$ cat src/rtl/button_pkg.sv
// Shared types and default timing constants for the pushbutton decoder.
package button_pkg;

  typedef enum logic [1:0] {
    IDLE,
    PRESSED,
    LONG_HELD
  } state_t;

  localparam int CLK_HZ        = 12000000;
  localparam int DEBOUNCE_10MS = 120000;
  localparam int LONG_1S       = 12000000;

endpackage

$ cat src/rtl/sync_debounce.sv
// Two-flop synchroniser followed by a consecutive-cycle debounce filter.
// din is active-high; reset loads the released (0) level everywhere.
module sync_debounce #(
  parameter int DEBOUNCE_CYCLES = 120000
) (
  input  logic clk,
  input  logic resetn,
  input  logic din,
  output logic level
);

  localparam int CW = $clog2(DEBOUNCE_CYCLES);
  localparam logic [CW-1:0] CNT_LAST = CW'(DEBOUNCE_CYCLES - 1);

  logic          sync_p0;
  logic          sync_p1;
  logic [CW-1:0] db_cnt;

  always_ff @(posedge clk) begin
    if (!resetn) begin
      sync_p0 <= 1'b0;
      sync_p1 <= 1'b0;
      level   <= 1'b0;
      db_cnt  <= '0;
    end else begin
      sync_p0 <= din;
      sync_p1 <= sync_p0;
      // Any cycle agreeing with the current level restarts the count.
      if (sync_p1 != level) begin
        if (db_cnt == CNT_LAST) begin
          level  <= ~level;
          db_cnt <= '0;
        end else begin
          db_cnt <= db_cnt + 1'b1;
        end
      end else begin
        db_cnt <= '0;
      end
    end
  end

endmodule

$ cat src/rtl/button_press_decoder.sv
// Debounced pushbutton classifier: emits one-cycle short/long press pulses
// and a held_long flag for the duration of a long press.
module button_press_decoder
  import button_pkg::*;
#(
  parameter bit ACTIVE_LOW      = 1'b1,
  parameter int DEBOUNCE_CYCLES = DEBOUNCE_10MS,
  parameter int LONG_CYCLES     = LONG_1S
) (
  input  logic clk,
  input  logic resetn,
  input  logic btn_raw,
  output logic btn_level,
  output logic short_press,
  output logic long_press,
  output logic held_long
);

  localparam int HW = $clog2(LONG_CYCLES + 1);
  localparam logic [HW-1:0] LONG_LAST = HW'(LONG_CYCLES - 1);
  localparam logic [HW-1:0] LONG_MAX  = HW'(LONG_CYCLES);

  logic          pressed;
  state_t        state;
  state_t        state_d;
  logic [HW-1:0] hold_cnt;
  logic [HW-1:0] hold_cnt_d;
  logic          short_d;
  logic          long_d;
  logic          held_d;

  assign pressed = btn_raw ^ ACTIVE_LOW;

  sync_debounce #(
    .DEBOUNCE_CYCLES(DEBOUNCE_CYCLES)
  ) u_sync_debounce (
    .clk   (clk),
    .resetn(resetn),
    .din   (pressed),
    .level (btn_level)
  );

  always_comb begin
    state_d    = state;
    hold_cnt_d = hold_cnt;
    short_d    = 1'b0;
    long_d     = 1'b0;
    held_d     = held_long;
    case (state)
      IDLE: begin
        if (btn_level) begin
          state_d    = PRESSED;
          hold_cnt_d = HW'(1);
        end else begin
          hold_cnt_d = '0;
        end
      end
      PRESSED: begin
        if (!btn_level) begin
          short_d    = 1'b1;
          state_d    = IDLE;
          hold_cnt_d = '0;
        end else if (hold_cnt == LONG_LAST) begin
          long_d     = 1'b1;
          held_d     = 1'b1;
          state_d    = LONG_HELD;
          hold_cnt_d = LONG_MAX;
        end else if (hold_cnt != LONG_MAX) begin
          hold_cnt_d = hold_cnt + 1'b1;
        end
      end
      LONG_HELD: begin
        // Release after a long press ends silently.
        if (!btn_level) begin
          held_d     = 1'b0;
          state_d    = IDLE;
          hold_cnt_d = '0;
        end
      end
      default: begin
        state_d    = IDLE;
        hold_cnt_d = '0;
        held_d     = 1'b0;
      end
    endcase
  end

  always_ff @(posedge clk) begin
    if (!resetn) begin
      state       <= IDLE;
      hold_cnt    <= '0;
      short_press <= 1'b0;
      long_press  <= 1'b0;
      held_long   <= 1'b0;
    end else begin
      state       <= state_d;
      hold_cnt    <= hold_cnt_d;
      short_press <= short_d;
      long_press  <= long_d;
      held_long   <= held_d;
    end
  end

endmodule

$ cat config.mk
export PLATFORM = ihp-sg13g2
export DESIGN_NAME = button_press_decoder
export DESIGN_NICKNAME = d
export VERILOG_FILES = /design/src/rtl/button_pkg.sv /design/src/rtl/sync_debounce.sv /design/src/rtl/button_press_decoder.sv
export SDC_FILE = /design/constraint.sdc
export NUM_CORES = 1
export LEC_CHECK = 0
export BUFFER_PORTS_ARGS = -buffer_cell sg13g2_buf_4
export CAP_MARGIN = 20
export CORE_MARGIN = 30
export CORE_UTILIZATION = 50
export CTS_CLUSTER_DIAMETER = 50
export DETAILED_ROUTE_END_ITERATION = 8
export GPL_ROUTABILITY_DRIVEN = 0
export PLACE_DENSITY = 0.69
export SLEW_MARGIN = 20
export SYNTH_ARGS = -nofsm -noshare
export SYNTH_HDL_FRONTEND = slang
export SYNTH_SLANG_ARGS = --single-unit
$ cat constraint.sdc
create_clock -name clk -period 1.45 [get_ports clk]
set_input_delay 0.435 -clock clk [delete_from_list [all_inputs] [get_ports clk]]
set_output_delay 0.435 -clock clk [all_outputs]
set_load 0.02 [all_outputs]
==> impl_results.md, run 1 <==
* First-pass GRT wire length at between 10000 and 15000 um
* P_leak at 250 nW
* Headroom to the max-slew limit at between 90% and 100%
* Die width at ~160 um
* First-pass detailed-route iteration total at 4
* CTS tree: done
* Setup Buffers After CTS at 0
* PortBufs at 6
* Post-route insts no fill at between 300 and 400
* Total I/O pin count at 7
* Setup TNS Final at 0 ns
* Syn avg cell area at 17.6 sq um
* Clock share of power at a little under a quarter
* Post-layout instance area at approximately 5200 sq um
* Starting density of the core at 51.0%
* Drt wl/cell at roughly 18 um
* Net Sw Power at 0.324 mW
* Worst hold path type: flop to flop
* Post-CTS Resized at 0
* Pin count of the biggest net entering global routing at 9
* Final WS setup at 0.141 ns
* Ys Warns at 1
* ANT nets after route at 0
* TritonCTS Buffers at 9
* Yosys reg bits at 49
* F_max at roughly 0.76 GHz
* Final Hold Vio Count at 0
* Sequential Power Share at between 70% and 80%
* Overall Global Routing Usage at between 3 and 4%
* Status: complete, no violations
* Final WL at between 6000 and 7000 um
* Skew-Pair Late Insertion Delay at approximately 0.23 ns
* Post-layout min period at 1.31 ns
* Total die area at 24200 sq um
* Hold Buf Count CTS at 0
* Comb power frac at under 10%
* Synth unique cells at 32
* Post-synthesis sequential area ratio at a little over half
* H-Tree Depth at 3
* Crit. End Element: flop
* Worst-case clock buffer depth at 2
* Core area at 8980 sq um
* Post-Place Cell Area at around 5000 sq um
* Crit share post-route at 90.3%
* Starting DRT DRC Count at about 110
* Residual DRC at 0
* Worst-path maximum fanout at 8
* Cells after Synth at approximately 260
* Initial antenna violation count at 0
* N_diodes at 0
* Reg clk slew, reported paths at roughly 0.05 ns
* Die Y at 156 um
* Pwr Density at 465 nW/um^2
* Pre-CTS WS at approximately 0.16 ns
* Fillers at around 510
* Final Max Tran Viols at 0
* WP data arrival at 1.42 ns
* RSZ-0062 raised after global routing: no
* Post-layout power at about 2.4 mW
* Tap cells at 0
* Share of cells above drive strength 1 at 6.57%
* VDD IR max at between 0.003 and 0.004 V
* Max Clock Skew at 0.00399 ns
* Congestion Overflow GR at 0
* Mapped Area at roughly 4600 sq um
* Max-fanout violation count at 0
* Maxcap violations at 0
* Layout Nets at between 300 and 400
* Int Pwr at 2.07 mW
* Number of global-route vias before repair at 1750
* Detailed placement HPWL at about 4500 um
* Setup CP Type: flop to flop
* Area Overhead vs Synth at 12.6%
* Clock sinks at about 50
* Critical Path Start Type: flop
* CTS Root Cell: buf_4
* # setup viols final at 0
* Sw Ratio at between 10% and 20%
* WP data required at about 1.6 ns
* # placed instances at ~320
* Vias at approximately 1.7k
* Rows at 25
* Slew @ Worst Pin at roughly 0.24 ns
* DR vias/cell at 5.20
[registers in the layout, summed over array words and instances (netlist names)]
name,count
held_long,1
hold_cnt,24
long_press,1
short_press,1
state,2
u_sync_debounce.db_cnt,17
u_sync_debounce.level,1
u_sync_debounce.sync_p0,1
u_sync_debounce.sync_p1,1
[per-layer routing]
metal,GRT usage [%],routed length (um),vias to the layer above
Metal3,5.21,2370,9
Metal5,0,0,-
Metal1,-,-,1007
Metal4,0,70,0
Metal2,10.2,3620,727
[worst max-delay path: stages (launching register included)]
cell and delay [ns]:
dfrbpq_1 0.23, and4_1 0.21, nand3_1 0.16, nor4_2 0.20, or2_1 0.14, buf_1 0.17, nor2_1 0.08
[per-stage QoR]
| stage | util (%) | hold slack [ns] |
|---|---|---|
| after floorplan | - | 0.249 |
| after CTS | 57.4 | 0.266 |
| after global routing | 57.4 | 0.278 |
| after detailed placement | 55.5 | 0.252 |
| final | 57.4 | 0.265 |
| after global placement | 55.5 | 0.251 |
[cell usage after synthesis, drive strengths merged]
| library cell | n | area, sq um |
|---|---|---|
| a21o | 3 | 38.1 |
| a21oi | 5 | 50.8 |
| and2 | 9 | 81.6 |
| and3 | 3 | 38.1 |
| and4 | 8 | 120 |
| buf | 7 | 109 |
| dfrbpq | 49 | 2400 |
| inv | 11 | 59.9 |
| mux2 | 2 | 36.3 |
| nand2 | 22 | 160 |
| nand2b | 6 | 54.4 |
| nand3 | 17 | 154 |
| nand3b | 2 | 25.4 |
| nand4 | 7 | 76.2 |
| nor2 | 45 | 327 |
| nor2b | 2 | 18.1 |
| nor3 | 7 | 70.8 |
| nor4 | 8 | 109 |
| o21ai | 4 | 36.3 |
| or2 | 3 | 29.0 |
| or4 | 3 | 43.5 |
| tiehi | 1 | 7.26 |
| xnor2 | 17 | 247 |
| xor2 | 20 | 290 |
[path summary, 6_finish.rpt]
kind | from | to | slack (ns) | cells past startpoint
worst max register to register | u_sync_debounce.db_cnt[1] | u_sync_debounce.db_cnt[16] | 0.14 | 6
worst min register to register | u_sync_debounce.sync_p0 | u_sync_debounce.sync_p1 | 0.26 | 1
worst min-delay path | u_sync_debounce.sync_p0 | u_sync_debounce.sync_p1 | 0.26 | 1
worst max-delay path | u_sync_debounce.db_cnt[1] | u_sync_debounce.db_cnt[16] | 0.14 | 6
[power by group through the flow]
stage	clock network, mW	registers [mW]	logic (mW)
floorplan	0	1.85	0.0197
global placement	0	1.85	0.0231
detailed placement	0	1.85	0.0231
CTS	0.573	1.82	0.0232
global route	0.611	1.82	0.0291
finish	0.546	1.82	0.0249
[cell usage in the layout (no fill, tap or decap), types with 9 or more instances in the layout]
cell,synthesis,routed
inv_1,11,18
buf_4,1,15
and2_1,9,9
xnor2_1,17,17
tiehi,1,49
nand3_1,17,17
nor2_1,45,45
buf_1,2,11
xor2_1,20,20
dfrbpq_1,49,49
nand2_1,22,22
[logic make-up (layout without fill, tap and decap cells)]
family / Yosys count / count (layout) / synth area share [%]
DFF: 49 / 49 / 52.4
other: 1 / 49 / 0.158
xor gates and xnor gates: 37 / 37 / 11.7
and+or+nand+nor: 142 / 142 / 28.5
muxes: 2 / 2 / 0.792
AOI/OAI and AO/OA: 12 / 12 / 2.73
buffers and inverters: 18 / 44 / 3.68
[layout make-up]
class | count | area (sq um) | share of cell area (%)
Sequential cell | 49 | 2400 | 46.6
Multi-Input combinational cell | 193 | 2000 | 38.9
Tie cell | 49 | 356 | 6.90
Timing Repair Buffer | 17 | 167 | 3.24
Clock buffer | 9 | 131 | 2.53
Inverter | 11 | 59.9 | 1.16
Clock inverter | 7 | 38.1 | 0.739
Power figures use the tool's default switching activity.
==> run 2: changes to the inputs <==
- CORE_UTILIZATION: 50 -> 31
- PLACE_DENSITY: 0.69 -> 0.46
==> run 2 against run 1 <==
Compared with the run above: hold slack improved by 0.0014 ns; final cell count increased by 0.60%; total power grew 0.49%; maximum frequency is essentially flat; non-clock buffer count rose by 2; register-to-register slack about the same; clock power rose by 2%; via count rose by 2.5%; flip-flop and latch count is the same.
==> impl_results.md, run 2 (synthesized netlist as in run 1, its figures left out) <==
* Status: complete, no violations
* WP data required at 1.56 ns (about the same)
* PortBufs at 6 (unchanged)
* CTS tree: done
* Pin count of the biggest net entering global routing at 9 (unchanged)
* Comb power frac at 1.0% (about the same)
* RSZ-0062 raised after global routing: no
* Sw Ratio at 13.9% (+0.41 points)
* Headroom to the max-slew limit at 89.7% (-0.78 points)
* TritonCTS Buffers at 9 (unchanged)
* Post-route insts no fill at 337 (+0.60%)
* Slew @ Worst Pin at 0.259 ns (+0.0196 ns)
* Final WS setup at 0.142 ns (+0.00113 ns)
* Area of the multi-input gates at 2000 sq um (unchanged)
* Clock share of power at 23.2% (+0.4 points)
* Crit path to: u_sync_debounce.db_cnt[3]
* Core area at 14600 sq um (+63%)
* DR vias/cell at 5.30 (+1.9%)
* Seq. cell area at 2400 sq um (unchanged)
* Reg2reg setup slack at 0.14 ns (about the same)
* Commonest cells after routing, fill and taps aside: dfrbpq_1 (49), tiehi (49), nor2_1 (45)
* WP data arrival at 1.42 ns (about the same)
* Worst-case clock buffer depth at 2 (unchanged)
* Reg2reg end: u_sync_debounce.db_cnt[3]
* Final WL at 6480 um (+6.8%)
* Total die area at 33000 sq um (+36%)
* H-Tree Depth at 3 (unchanged)
* Clock sinks at 49 (unchanged)
* Pre-CTS WS at 0.117 ns (-0.0484 ns)
* Overall Global Routing Usage at 2.88% (-0.82 points)
* Crit path from: u_sync_debounce.db_cnt[1]
* Reg clk slew, reported paths at 0.05 ns (about the same)
* Post-layout power at 2.41 mW (+0.49%)
* N_diodes at 0 (unchanged)
* Share of cells above drive strength 1 at 7.42% (+0.85 points)
* Setup CP Type: flop to flop
* Vias at 1786 (+2.5%)
* Crit. End Element: flop
* Pwr Density at 464 nW/um^2 (-0.11%)
* Final Hold Vio Count at 0 (unchanged)
* # placed instances at 321 (+0.63%)
* P_leak at 601 nW (+140%)
* WHS at 0.266 ns (+0.00141 ns)
* Final Max Tran Viols at 0 (unchanged)
* Die Y at 182 um (+17%)
* Post-CTS Resized at 0 (unchanged)
* Largest regs: hold_cnt (24), u_sync_debounce.db_cnt (17), state (2)
* CTS Root Cell: buf_4
* Maxcap violations at 0 (unchanged)
* Congestion Overflow GR at 0 (unchanged)
* Max FFs per register at 24 (unchanged)
* Die width at 182 um (+17%)
* FF-to-FF Start: u_sync_debounce.db_cnt[1]
* Worst hold path type: flop to flop
* Hold Buf Count CTS at 0 (unchanged)
* Drt wl/cell at 19.2 um (+6.2%)
* Setup Buffers After CTS at 0 (unchanged)
* Worst reg2reg path depth at 6 (unchanged)
* Starting density of the core at 31.3% (-20 points)
* Max-fanout violation count at 0 (unchanged)
* First-pass detailed-route iteration total at 4 (unchanged)
* Worst-path maximum fanout at 6 (-2)
* First-pass GRT wire length at 11100 um (+9.2%)
* ANT nets after route at 0 (unchanged)
* Crit share post-route at 90.2% (about the same)
* Rows at 32 (+28%)
* Fillers at 955 (+88%)
* Area Overhead vs Synth at 13.2%
* Detailed placement HPWL at 4850 um (+7.7%)
* Sequential Power Share at 75.8% (-0.4 points)
* Initial antenna violation count at 0 (unchanged)
* VDD IR max at 0.00296 V (-14%)
* Tap cells at 0 (unchanged)
* Starting DRT DRC Count at 57 (-48%)
* Layout Nets at 335 (+0.60%)
* Int Pwr at 2.07 mW (about the same)
* # setup viols final at 0 (unchanged)
* Skew-Pair Late Insertion Delay at 0.23 ns (about the same)
* F_max at 0.765 GHz (about the same)
* Total I/O pin count at 7 (unchanged)
* Post-layout min period at 1.31 ns (-0.00113 ns)
* Residual DRC at 0 (unchanged)
* Setup TNS Final at 0 ns (unchanged)
* Net Sw Power at 0.335 mW (+3.5%)
* Critical Path Start Type: flop
* Max Clock Skew at 0.00689 ns (+0.00289 ns)
* Largest Register: hold_cnt
* Number of global-route vias before repair at 1905 (+8.9%)
[run 2: changes by cell type in the layout (fill, tap and decap cells not counted)]
cell and delta:
buf_4 +2, buf_1 -1, buf_2 +1
[run 2: routing by layer]
layer,part of all wire (%),wire length (um),track usage [%],up-vias
Metal5,0,0,0,-
Metal4,0.56,36,0,0
Metal3,43,2780,4.70,10
Metal2,56,3660,7.08,760
Metal1,-,-,-,1016
[run 2: area by class of cell]
| cell class | instances | area share, % |
|---|---|---|
| clock buffers | 9 | 2.52 |
| clock inverters | 7 | 0.735 |
| inverters | 11 | 1.15 |
| multi-input cells | 193 | 38.6 |
| flip-flops and latches | 49 | 46.3 |
| tie cells | 49 | 6.86 |
| repair buffers | 19 | 3.81 |
[run 2: how the worst min path moves through the flow]
| stage | start | end | slack, ns | cells after the start |
|---|---|---|---|---|
| after floorplan | u_sync_debounce.sync_p0 | u_sync_debounce.sync_p1 | 0.25 | 1 |
| after global placement | u_sync_debounce.sync_p0 | u_sync_debounce.sync_p1 | 0.26 | 1 |
| after detailed placement | u_sync_debounce.sync_p0 | u_sync_debounce.sync_p1 | 0.25 | 1 |
| after CTS | u_sync_debounce.sync_p0 | u_sync_debounce.sync_p1 | 0.27 | 1 |
| after global routing | u_sync_debounce.sync_p0 | u_sync_debounce.sync_p1 | 0.29 | 1 |
| final | u_sync_debounce.sync_p0 | u_sync_debounce.sync_p1 | 0.27 | 1 |
[run 2: worst max-delay path, stage by stage, from the launching register on]
cell,delay [ns]
dfrbpq_1,0.23
and4_1,0.21
nand3_1,0.15
nor4_2,0.20
or2_1,0.18
buf_1,0.16
nor2_1,0.06
[run 2: stage by stage]
stage / instance area, sq um / util, %
after floorplan: 4930 / -
after global placement: 5020 / 34.3
after detailed placement: 5020 / 34.3
after CTS: 5190 / 35.5
after global routing: 5190 / 35.5
final: 5190 / 35.5
[run 2: power by group through the flow]
| stage | Combinational, mW | Sequential [mW] | Clock [mW] |
|---|---|---|---|
| 2_1_floorplan | 0.0197 | 1.85 | 0 |
| 3_3_place_gp | 0.0240 | 1.85 | 0 |
| 3_5_place_dp | 0.0240 | 1.85 | 0 |
| 4_1_cts | 0.0240 | 1.82 | 0.593 |
| 5_1_grt | 0.0304 | 1.82 | 0.641 |
| 6_report | 0.0251 | 1.82 | 0.558 |
==> run 3: changes to the inputs <==
- BUFFER_PORTS_ARGS: -buffer_cell sg13g2_buf_4 -> -buffer_cell sg13g2_buf_2
- GPL_TIMING_DRIVEN: not set -> 0
==> run 3 against run 2 <==
Compared with the run above: clock skew down 0.0028 ns; design area increased by 1.4%; non-clock buffer count grew 6; hold slack got worse by 0.0017 ns; count of clock-buffer cells in the layout is the same; clock power down 1%; via count is 0.73% lower; first-iteration DRC count rose by 68%; critical path type unchanged; largest power group unchanged.
==> impl_results.md, run 3 (synthesized netlist as in run 1, its figures left out) <==
* Number of global-route vias before repair at 1830 (-3.9%)
* Post-layout instance area at 5260 sq um (+1.4%)
* Int Pwr at 2.07 mW (about the same)
* Post-Place Cell Area at 5010 sq um (-0.25%)
* Post-layout power at 2.40 mW (-0.22%)
* Largest Register: hold_cnt
* Drt wl/cell at 19.2 um (about the same)
* Crit share post-route at 90.9% (+0.67 points)
* Worst-path maximum fanout at 8 (+2)
* Total die area at 33000 sq um (unchanged)
* F_max at 0.759 GHz (-0.74%)
* RSZ-0062 raised after global routing: no
* Sw Ratio at 13.7% (-0.26 points)
* Hold wc startpoint: u_sync_debounce.sync_p0
* Residual DRC at 0 (unchanged)
* CTS tree: done
* Detailed placement HPWL at 4780 um (-1.5%)
* WHS at 0.264 ns (-0.00173 ns)
* Worst-case clock buffer depth at 2 (unchanged)
* Sequential Power Share at 76.0% (+0.2 points)
* Maxcap violations at 0 (unchanged)
* Status: complete, no violations
* Reg clk slew, reported paths at 0.05 ns (about the same)
* Share of cells above drive strength 1 at 9.33% (+1.9 points)
* Total I/O pin count at 7 (unchanged)
* Post-layout min period at 1.32 ns (+0.00972 ns)
* Layout Nets at 341 (+1.8%)
* First-pass detailed-route iteration total at 4 (unchanged)
* P_leak at 594 nW (-1.2%)
* Clock sinks at 49 (unchanged)
* Max Clock Skew at 0.00408 ns (-0.00281 ns)
* Fillers at 966 (+1.2%)
* Die Y at 182 um (unchanged)
* Setup CP Type: flop to flop
* Rows at 32 (unchanged)
* Most common cell after layout, fill and taps aside: tiehi
* Starting DRT DRC Count at 96 (+68%)
* VDD IR max at 0.00483 V (+63%)
* Hold Buf Count CTS at 0 (unchanged)
* Post-route insts no fill at 343 (+1.8%)
* # placed instances at 318 (-0.93%)
* WHS Path Cells at 1 (unchanged)
* CTS Root Cell: buf_4
* Worst hold path type: flop to flop
* Largest regs: hold_cnt (24), u_sync_debounce.db_cnt (17), state (2)
* Critical Path Start Type: flop
* Max FFs per register at 24 (unchanged)
* DR vias/cell at 5.17 (-2.5%)
* Tap cells at 0 (unchanged)
* WP data arrival at 1.43 ns (about the same)
* Overall Global Routing Usage at 2.86% (-0.023 points)
* Clock share of power at 22.9% (-0.3 points)
* Worst reg2reg path depth at 8 (+2)
* Vias at 1773 (-0.73%)
* Final WL at 6590 um (+1.8%)
* Headroom to the max-slew limit at 90.3% (+0.61 points)
* ANT nets after route at 0 (unchanged)
* Pwr Density at 457 nW/um^2 (-1.6%)
* Hold endpoint: u_sync_debounce.sync_p1
* Starting density of the core at 31.3% (unchanged)
* Reg2reg end: u_sync_debounce.db_cnt[12]
* Core area at 14600 sq um (unchanged)
* Area Overhead vs Synth at 14.8%
* Initial antenna violation count at 0 (unchanged)
* H-Tree Depth at 3 (unchanged)
* Comb power frac at 1.1% (about the same)
* Commonest cells after routing, fill and taps aside: tiehi (49), dfrbpq_1 (47), nor2_1 (45)
* Congestion Overflow GR at 0 (unchanged)
* TritonCTS Buffers at 9 (unchanged)
* # setup viols final at 0 (unchanged)
* Skew-Pair Late Insertion Delay at 0.23 ns (about the same)
* PortBufs at 6 (unchanged)
* Slew @ Worst Pin at 0.244 ns (-0.0153 ns)
* Reg2reg setup slack at 0.13 ns (about the same)
* N_diodes at 0 (unchanged)
* Final Hold Vio Count at 0 (unchanged)
* Crit. End Element: flop
* Die width at 182 um (unchanged)
* FF-to-FF Start: u_sync_debounce.db_cnt[2]
* First-pass GRT wire length at 11000 um (-0.84%)
* Final Max Tran Viols at 0 (unchanged)
* Max-fanout violation count at 0 (unchanged)
* WP data required at 1.57 ns (about the same)
* Pin count of the biggest net entering global routing at 9 (unchanged)
* Net Sw Power at 0.328 mW (-2.1%)
## run 3: worst max path at each step
stage                               from                    endpoint  slack, ns
6_report       u_sync_debounce.db_cnt[2]  u_sync_debounce.db_cnt[12]       0.13
4_1_cts        u_sync_debounce.db_cnt[0]  u_sync_debounce.db_cnt[12]      0.007
2_1_floorplan      u_sync_debounce.level                hold_cnt[23]       0.28
3_5_place_dp   u_sync_debounce.db_cnt[0]  u_sync_debounce.db_cnt[12]      -0.05
5_1_grt        u_sync_debounce.db_cnt[0]  u_sync_debounce.db_cnt[12]       0.01
3_3_place_gp                hold_cnt[17]                hold_cnt[21]       0.02
## run 3: metrics by stage
step           TNS [ns]  setup WS, ns  utilization (%)
6_report              0         0.133             35.9
5_1_grt               0       0.00968             35.9
3_5_place_dp     -0.364       -0.0532             34.2
2_1_floorplan         0         0.284                -
4_1_cts               0       0.00664             35.4
3_3_place_gp          0        0.0229             34.1
## run 3: power groups by stage
stage / clock network (mW) / logic (mW) / registers (mW)
after floorplan: 0 / 0.0197 / 1.85
after global placement: 0 / 0.0239 / 1.85
after detailed placement: 0 / 0.0243 / 1.85
after CTS: 0.591 / 0.0243 / 1.82
after global routing: 0.642 / 0.0307 / 1.82
final: 0.551 / 0.0258 / 1.83
## run 3: area by class of cell
type                            count  area (sq um)  area share (%)
Tie cell                           49           356            6.76
Inverter                           11          59.9            1.14
Clock buffer                        9           131            2.48
Multi-Input combinational cell    193          2000            38.1
Buffer                              7           109            2.07
Clock inverter                      7          38.1           0.724
Timing Repair Buffer               18           158            3.00
Sequential cell                    49          2400            45.7
## run 3: what timing repair did
item,in CTS,in global routing
setup endpoints to repair,8,14
hold endpoints to repair,0,0
setup buffers,1,8
pin swaps,1,6
gates resized for setup,0,3
## run 3: routing by layer
metal	vias to the layer above	GRT usage (%)	wire, um
Metal1	1026	-	-
Metal2	731	7.12	3850
Metal3	16	4.50	2650
Metal4	0	0.106	91
Metal5	-	0	0
## run 3: critical path, cell delays in order (launching register included)
cell and delay (ns):
dfrbpq_1 0.22, and4_1 0.20, nand3_1 0.13, nor4_2 0.19, or2_1 0.12, buf_8 0.09
buf_8 0.07, buf_2 0.11, nor2_1 0.07
